## config.mk

```make
export PLATFORM = ihp-sg13g2
export DESIGN_NAME = sop_feeder_flat
export DESIGN_NICKNAME = d
export VERILOG_FILES = /design/src/rtl/sop_pkg.sv /design/src/rtl/sop_feeder_if.sv /design/src/rtl/sop_hold_cnt.sv /design/src/rtl/sop_feeder.sv /design/src/flat_wrapper.sv
export SDC_FILE = /design/constraint.sdc
export NUM_CORES = 1
export LEC_CHECK = 0
export ABC_AREA = 1
export ABC_CLOCK_PERIOD_IN_PS = 1400
export BUFFER_PORTS_ARGS = -buffer_cell sg13g2_buf_2
export CAP_MARGIN = 10
export CORE_ASPECT_RATIO = 1.25
export CORE_MARGIN = 20
export CORE_UTILIZATION = 30
export CTS_CLUSTER_DIAMETER = 200
export DETAILED_ROUTE_END_ITERATION = 12
export PLACE_DENSITY = 0.55
export SLEW_MARGIN = 20
export SYNTH_ARGS = -nofsm -noshare
export SYNTH_HDL_FRONTEND = slang
export SYNTH_SLANG_ARGS = --single-unit
```

## constraint.sdc

```tcl
create_clock -name clk -period 1.4 [get_ports clk]
set_clock_uncertainty 0.15 [all_clocks]
set_input_delay 0.07 -clock clk [delete_from_list [all_inputs] [get_ports clk]]
set_output_delay 0.07 -clock clk [all_outputs]
set_load 0.1 [all_outputs]
```

## src/rtl/sop_pkg.sv

```systemverilog
// rtl/sop_pkg.sv - shared types and defaults for the sop_feeder slice
// Purpose: default widths, the feeder state enum and the coefficient index type.
// Ports: none (package).
package sop_pkg;

  localparam int SIZE_2_DEF = 4;
  localparam int HOLD_DEF   = 4;
  // Hold counter width; covers the legal HOLD range 1..15.
  localparam int CNT_W      = 4;

  typedef enum logic {
    LOAD = 1'b0,
    RUN  = 1'b1
  } state_t;

  typedef logic [1:0] coef_idx_t;

endpackage

```

## src/rtl/sop_feeder_if.sv

```systemverilog
// rtl/sop_feeder_if.sv - input word stream handshake for sop_feeder
// Purpose: groups the incoming word, its valid and the ready back-pressure.
// Ports: in_word (W bits), in_valid (producer to feeder), in_ready (feeder to producer).
// Modports: master = word producer, slave = sop_feeder.
interface sop_feeder_if #(
  parameter int W = 4
);

  logic [W-1:0] in_word;
  logic         in_valid;
  logic         in_ready;

  modport master (
    output in_word,
    output in_valid,
    input  in_ready
  );

  modport slave (
    input  in_word,
    input  in_valid,
    output in_ready
  );

endinterface

```

## src/rtl/sop_hold_cnt.sv

```systemverilog
// rtl/sop_hold_cnt.sv - loadable down-counter with zero flag
// Purpose: times how long a sample is held before the next one may be taken.
// Ports: clk, rst (async, active high), load/load_val (load takes priority),
//        count (current value), zero (count is 0).
module sop_hold_cnt #(
  parameter int W = 4
) (
  input  logic         clk,
  input  logic         rst,
  input  logic         load,
  input  logic [W-1:0] load_val,
  output logic [W-1:0] count,
  output logic         zero
);

  always_ff @(posedge clk or posedge rst) begin
    if (rst) begin
      count <= '0;
    end else if (load) begin
      count <= load_val;
    end else if (count != '0) begin
      count <= count - 1'b1;
    end
  end

  assign zero = (count == '0);

endmodule

```

## src/rtl/sop_feeder.sv

```systemverilog
// rtl/sop_feeder.sv - coefficient/sample feeder in front of the four-tap SOP
// Purpose: first four accepted words after reset or reload become C0..C3
//          (committed atomically); later words are samples driven on Data_in
//          and held for HOLD clocks.
// Ports: clk, rst (async, active high), in_s (word stream, slave side),
//        load_coef (reload request), Data_in (current sample),
//        C0..C3 (committed coefficients), out_valid (new-sample pulse),
//        coef_valid (a full set committed since reset).
module sop_feeder
  import sop_pkg::*;
#(
  parameter int SIZE_2 = SIZE_2_DEF,
  parameter int HOLD   = HOLD_DEF
) (
  input  logic              clk,
  input  logic              rst,
  sop_feeder_if.slave       in_s,
  input  logic              load_coef,
  output logic [SIZE_2-1:0] Data_in,
  output logic [SIZE_2-1:0] C0,
  output logic [SIZE_2-1:0] C1,
  output logic [SIZE_2-1:0] C2,
  output logic [SIZE_2-1:0] C3,
  output logic              out_valid,
  output logic              coef_valid
);

  localparam logic [CNT_W-1:0] HOLD_RELOAD = CNT_W'(HOLD - 1);

  state_t            state;
  coef_idx_t         idx;
  logic              pend_reload;
  logic [SIZE_2-1:0] shadow [3];

  logic [CNT_W-1:0]  cnt;
  logic              cnt_zero;
  logic              cnt_one;
  logic              accept;
  logic              cnt_load;

  // A reload request always blocks the word in the same cycle, so load_coef
  // wins over a simultaneous in_valid.
  assign in_s.in_ready = !rst && !load_coef &&
                         ((state == LOAD) || (cnt_zero && !pend_reload));

  assign accept   = in_s.in_valid && in_s.in_ready;
  assign cnt_load = accept && (state == RUN);
  assign cnt_one  = (cnt == CNT_W'(1));

  sop_hold_cnt #(
    .W (CNT_W)
  ) u_hold (
    .clk      (clk),
    .rst      (rst),
    .load     (cnt_load),
    .load_val (HOLD_RELOAD),
    .count    (cnt),
    .zero     (cnt_zero)
  );

  always_ff @(posedge clk or posedge rst) begin
    if (rst) begin
      state       <= LOAD;
      idx         <= '0;
      pend_reload <= 1'b0;
      shadow[0]   <= '0;
      shadow[1]   <= '0;
      shadow[2]   <= '0;
      C0          <= '0;
      C1          <= '0;
      C2          <= '0;
      C3          <= '0;
      Data_in     <= '0;
      out_valid   <= 1'b0;
      coef_valid  <= 1'b0;
    end else begin
      out_valid <= 1'b0;
      case (state)
        LOAD: begin
          if (load_coef) begin
            // Restart collection; partially written shadows are simply overwritten.
            idx <= '0;
          end else if (accept) begin
            idx <= idx + 2'd1;
            case (idx)
              2'd0: shadow[0] <= in_s.in_word;
              2'd1: shadow[1] <= in_s.in_word;
              2'd2: shadow[2] <= in_s.in_word;
              default: begin
                // Fourth word bypasses the shadow so all four land on one edge.
                C0         <= shadow[0];
                C1         <= shadow[1];
                C2         <= shadow[2];
                C3         <= in_s.in_word;
                coef_valid <= 1'b1;
                state      <= RUN;
              end
            endcase
          end
        end
        RUN: begin
          if (accept) begin
            Data_in   <= in_s.in_word;
            out_valid <= 1'b1;
          end else if (load_coef && cnt_zero) begin
            state <= LOAD;
            idx   <= '0;
          end else if ((load_coef || pend_reload) && cnt_one) begin
            // Hold expires on this edge: switch to LOAD as the counter hits 0.
            state       <= LOAD;
            idx         <= '0;
            pend_reload <= 1'b0;
          end else if (load_coef) begin
            pend_reload <= 1'b1;
          end
        end
      endcase
    end
  end

endmodule

```

## src/flat_wrapper.sv

```systemverilog
// flat-port wrapper written by rule: the top's interface ports become plain ports
module sop_feeder_flat import sop_pkg::*;
#(
  parameter int SIZE_2 = SIZE_2_DEF,
  parameter int HOLD   = HOLD_DEF
)
  (clk, rst, load_coef, Data_in, C0, C1, C2, C3, out_valid, coef_valid, in_s_in_word, in_s_in_valid, in_s_in_ready);
  sop_feeder_if #(.W(4)) in_s_i ();
  input  logic clk;
  input  logic rst;
  input  logic load_coef;
  output logic [SIZE_2-1:0] Data_in;
  output logic [SIZE_2-1:0] C0;
  output logic [SIZE_2-1:0] C1;
  output logic [SIZE_2-1:0] C2;
  output logic [SIZE_2-1:0] C3;
  output logic out_valid;
  output logic coef_valid;
  input wire logic [$bits(in_s_i.in_word)-1:0] in_s_in_word;
  input wire logic [$bits(in_s_i.in_valid)-1:0] in_s_in_valid;
  output wire logic [$bits(in_s_i.in_ready)-1:0] in_s_in_ready;
  assign in_s_i.in_word = in_s_in_word;
  assign in_s_i.in_valid = in_s_in_valid;
  assign in_s_in_ready = in_s_i.in_ready;
  sop_feeder #(.SIZE_2(SIZE_2), .HOLD(HOLD)) u_core (.clk(clk), .rst(rst), .in_s(in_s_i), .load_coef(load_coef), .Data_in(Data_in), .C0(C0), .C1(C1), .C2(C2), .C3(C3), .out_valid(out_valid), .coef_valid(coef_valid));
endmodule
```

==> impl_metrics.yaml, run 1 <==
route:
  dr_total_vias: 1555
  drtIter0Drc: 65
  drt-vias-per-instance: 5.53
  wl_per_cell_um: 22.8
  first_pass_iters: 4
  routed_wl_um: 6410
  drc: 0
  detail-route-antenna-nets: 0
setup_path:
  crit_arrival_ps: 1320
  worstPathCellList: "dlygate4sd3_1, buf_2, nor2_2, nor2b_2, nor2_2, nor3_2, buf_8, buf_1, nand3_1, nand2_1"
  worstSetupEndpointType: "register"
  crit_family: "buffers and inverters"
  crit_type: "in2reg"
  worst_setup_path_start_kind: "input port"
  critical_path_buf_inv_count: 4
  crit_slowest_cell: "dlygate4sd3_1"
  critPathMaxFanout: 4
  cpMostUsedCell: "nor2_2"
  critPathMaxStageDelay_ps: 360
  cp.required_ps: 1370
global_routing:
  grt_pass1_wl_um: 9810
  grt_overflow: 0
  grtUsageTotal_pct: 4.20
  grt_pass1_vias: 1581
  antenna_found_initial: 0
  grt_max_degree: 9
final_layout:
  area_growth_pct: 22.1
  insertedDiodeCount: 0
  layout_common_cells: "nand2_1 (73), dfrbpq_1 (39), nand3_1 (37)"
  drive_above_1_share_pct: 22.4
  final_nets: 285
  final_cell_area_um2: 4210
  final_common_cell: "nand2_1"
placed_design:
  dp_hpwl_um: 4760
  portBuffers: 30
  place.gp.congestion: 0.482
  placedInstanceArea_um2: 3810
yosys:
  syn_area_um2: 3450
  synth_flop_cell: "dfrbpq_1"
  ys_ff_latch: 42
  avgSynthCellArea_um2: 17.1
  ys_types: 20
  synth_warnings: 1
  ys_seq_area_share_pct: 59.7
  synthCells: 202
  syn_nets: 210
timing:
  worst_pin_slew_ps: 224
  drv_fanout: 0
  post-route-period-util_pct: 97.1
  post-route-min-period_ps: 1360
  slew-limit-headroom_pct: 91.1
  slew_viol_final: 0
  rsz0062_at_grt: "true"
  hold_viol: 0
  finalHoldWorstSlack_ps: 62.5
  finalSetupViolCount: 0
  tns_ps: 0
  timing.fmax_ghz: 0.736
pwr:
  power_w: 0.00428
  vdd.ir_drop.worst_mv: 6.55
  cellLeakagePower_nw: 451
  p_per_area_nw_per_um2: 1020
flow_run:
  max-cap-violations: 0
floorplan:
  start_util_pct: 30.8
  ios: 31
  tapCellCount: 0
  std_cell_rows: 31
  fp.dieArea_um2: 21700
  die_height_um: 160
  dieWidth_um: 136
  core-area_um2: 11200
clocking:
  cts-root-buf: "buf_4"
  path_clk_slew_ps: 40
  clkSinkCount: 42
  clock_latency_ps: 230
  cts_tree: "built"
  htreeDepth: 3
  cts.path.max_buffers: 2
  numCtsBuffers: 9
min_path:
  min_path_type: "in2reg"
outcome:
  status: "complete, no violations"
==> report_power, final <==
| group | switching (W) | internal [W] |
|---|---|---|
| logic | 0.00104 | 0.000350 |
| clock network | 0.000272 | 0.000249 |
| registers | 0.000146 | 0.00222 |
| total | 0.00146 | 0.00282 |
==> through the flow <==
step	utilization (%)	setup slack, ps	instances
6_report	37.6	40.8	281
5_1_grt	37.6	-17.3	281
4_1_cts	36.3	19.9	272
3_5_place_dp	34.0	95.2	251
3_3_place_gp	34.0	129	251
2_1_floorplan	-	115	202
==> metal layers <==
metal | track usage, % | wire [um] | vias to the layer above
Metal3 | 6.65 | 2710 | 8
Metal5 | 0 | 0 | -
Metal4 | 0 | 24 | 0
Metal2 | 10.5 | 3680 | 694
Metal1 | - | - | 853
==> kinds of logic (layout without fill, tap and decap cells) <==
group | after synthesis | count (layout) | synth area share (%)
xor gates and xnor gates | 1 | 1 | 0.421
and+or+nand+nor | 133 | 133 | 32.1
buffers and inverters | 18 | 97 | 5.68
AOI/OAI and AO/OA | 8 | 8 | 2.10
DFF | 42 | 42 | 59.7
==> final timing paths <==
path / from / endpoint / slack, ps / cells past startpoint
max: load_coef / u_core.Data_in[0] / 40 / 10
min: in_s_in_valid / u_core.coef_valid / 60 / 4
max reg2reg: u_core.u_hold.count[2] / u_core.Data_in[0] / 70 / 9
min reg2reg: u_core.coef_valid / u_core.coef_valid / 130 / 1
max in group asynchronous: rst / u_core.C1[1] / 230 / 5
min in group asynchronous: rst / u_core.idx[0] / 550 / 4
==> synth_stat cells, types with 2 or more instances <==
cell type | n | area, um^2
nand2_1 | 73 | 530
dfrbpq_1 | 42 | 2060
nand3_1 | 37 | 336
inv_1 | 8 | 43.5
nand4_1 | 5 | 54.4
nor2_2 | 5 | 54.4
a21oi_1 | 4 | 36.3
buf_8 | 4 | 94.3
nor2_1 | 4 | 29.0
o21ai_1 | 4 | 36.3
nor3_2 | 3 | 49.0
buf_1 | 2 | 14.5
buf_4 | 2 | 29.0
inv_2 | 2 | 14.5
nand2b_1 | 2 | 18.1
==> what timing repair did <==
item / 4_1_cts / 5_1_grt
endpoints found under the setup margin: 0 / 21
gates resized for setup: 0 / 15
hold endpoints to repair: 21 / 0
hold buffers: 6 / 0
setup buffers: 0 / 9
==> worst reg2reg max path, stage by stage (launching register included) <==
cell and delay (ps):
dfrbpq_2 200, nor2_2 80, nand3_1 120, nor2b_2 80, nor2_2 50, nor3_2 190, buf_8 130, buf_1 90
nand3_1 80, nand2_1 40
==> area by class of cell <==
type	count	area, um^2
Multi-Input combinational cell	142	1200
Clock inverter	6	32.7
Fill cell	746	6980
Inverter	10	59.9
Clock buffer	9	131
Timing Repair Buffer	72	722
Sequential cell	42	2060
==> sequential cells by signal (all words and copies together) (netlist names), 2 cells and up <==
signal	flops
u_core.Data_in	4
u_core.C2	4
u_core.C0	4
u_core.C3	4
u_core.shadow	12
u_core.C1	4
u_core.u_hold.count	4
u_core.idx	2
Power figures use the tool's default switching activity.
==> run 2, diff against run 1 <==
Settings changed: PLACE_DENSITY 0.55 to default.
==> impl_metrics.yaml, run 2 (synthesis results as in run 1) <==
final_layout:
  utilization_pct: 36.4
  insertedDiodeCount: 0
  n_fill_cell: 731
  multiInputGateArea_um2: 1200
  final_nets: 275
  final_common_cell: "nand2_1"
  top_register: "u_core.shadow"
  drive_above_1_share_pct: 21.0
  final_cell_area_um2: 4070
  layout_common_cells: "nand2_1 (73), dfrbpq_1 (42), nand3_1 (37)"
  largest_reg_flops: 12
  register_area_um2: 2060
  area_growth_pct: 18.0
placed_design:
  placedInstanceArea_um2: 3750
  portBuffers: 30
  dp_hpwl_um: 4740
  place.gp.congestion: 0.469
setup_path:
  crit_type: "in2out"
  crit_arrival_ps: 1080
  cp.required_ps: 1180
  crit_path_end: "in_s_in_ready"
  r2r-start: "u_core.u_hold.count[1]"
  rr_endpoint: "u_core.shadow[0]"
  worst_setup_path_start_kind: "input port"
  worstSetupEndpointType: "primary output"
  reg2reg_slack_ps: 120
  crit_path_start: "load_coef"
  r2r_cells: 7
  critPathMaxFanout: 4
route:
  drt-vias-per-instance: 5.61
  drc: 0
  drtIter0Drc: 54
  routed_wl_um: 6160
  first_pass_iters: 4
  dr_total_vias: 1521
  detail-route-antenna-nets: 0
  wl_per_cell_um: 22.7
floorplan:
  std_cell_rows: 31
  fp.dieArea_um2: 21700
  start_util_pct: 30.8
  tapCellCount: 0
  dieWidth_um: 136
  die_height_um: 160
  core-area_um2: 11200
  ios: 31
pwr:
  vdd.ir_drop.worst_mv: 5.72
  cellLeakagePower_nw: 461
  p_per_area_nw_per_um2: 1040
min_path:
  min_path_type: "in2reg"
global_routing:
  grt_max_degree: 9
  grt_overflow: 0
  antenna_found_initial: 0
  grtUsageTotal_pct: 4.11
  grt_pass1_vias: 1541
  grt_pass1_wl_um: 9640
timing:
  drv_fanout: 0
  finalSetupViolCount: 0
  rsz0062_at_grt: "false"
  slew-limit-headroom_pct: 90.7
  tns_ps: 0
  worst_pin_slew_ps: 233
  post-route-period-util_pct: 92.7
  timing.fmax_ghz: 0.771
  post-route-min-period_ps: 1300
  hold_viol: 0
  slew_viol_final: 0
flow_run:
  max-cap-violations: 0
clocking:
  htreeDepth: 3
  clkSinkCount: 42
  cts.path.max_buffers: 2
  path_clk_slew_ps: 40
  cts_tree: "built"
  cts-root-buf: "buf_4"
  numCtsBuffers: 9
  clock_latency_ps: 230
outcome:
  status: "complete, no violations"
[run 2: worst max-delay path, cell delays in order]
cell and delay (ps):
dlygate4sd3_1 360, buf_2 100, nor2_2 90, nor2b_1 120, nor2_1 60, nor2_1 60
buf_2 220
[run 2: how the worst min path moves through the flow]
stage,start,to,slack (ps),depth (start not counted)
2_1_floorplan,in_s_in_word[2],u_core.C3[2],20,2
3_3_place_gp,u_core.coef_valid,u_core.coef_valid,120,1
3_5_place_dp,u_core.shadow[0],u_core.C2[0],130,2
4_1_cts,in_s_in_valid,u_core.shadow[8],20,4
5_1_grt,in_s_in_valid,u_core.shadow[11],30,4
6_report,in_s_in_valid,u_core.shadow[8],40,4
[run 2: metal layers]
layer	global-route usage [%]	wire length [um]	vias to the layer above	share of wire, %
Metal2	11.0	3480	662	57
Metal5	0	0	-	0
Metal1	-	-	829	-
Metal4	0	146	0	2.4
Metal3	5.96	2530	30	41
[run 2: per-stage QoR]
step                worst slack [ps]  hold slack (ps)  total power [W]  std cells
floorplan                        115             20.9          0.00343        202
global placement                63.7              122          0.00370        246
detailed placement              47.9              132          0.00373        246
CTS                             13.0             22.0          0.00426        267
global route                    5.60             28.3          0.00442        271
finish                           103             41.0          0.00424        271
[run 2: area by class of cell]
class                   count  area share [%]
multi-input cells         142            29.4
inverters                  10            1.47
clock buffers               9            3.21
clock inverters             6           0.802
flip-flops and latches     42            50.5
repair buffers             62            14.6
[run 2: repair_timing]
action	in CTS	in global routing
hold buffers	6	0
setup endpoints to repair	0	26
gates resized for setup	0	2
endpoints found under the hold margin	21	0
setup buffers	0	4
[run 2: power breakdown]
group	internal (W)	switching, W
combinational	0.000321	0.00103
sequential	0.00221	0.000150
clock	0.000249	0.000276
total	0.00278	0.00145
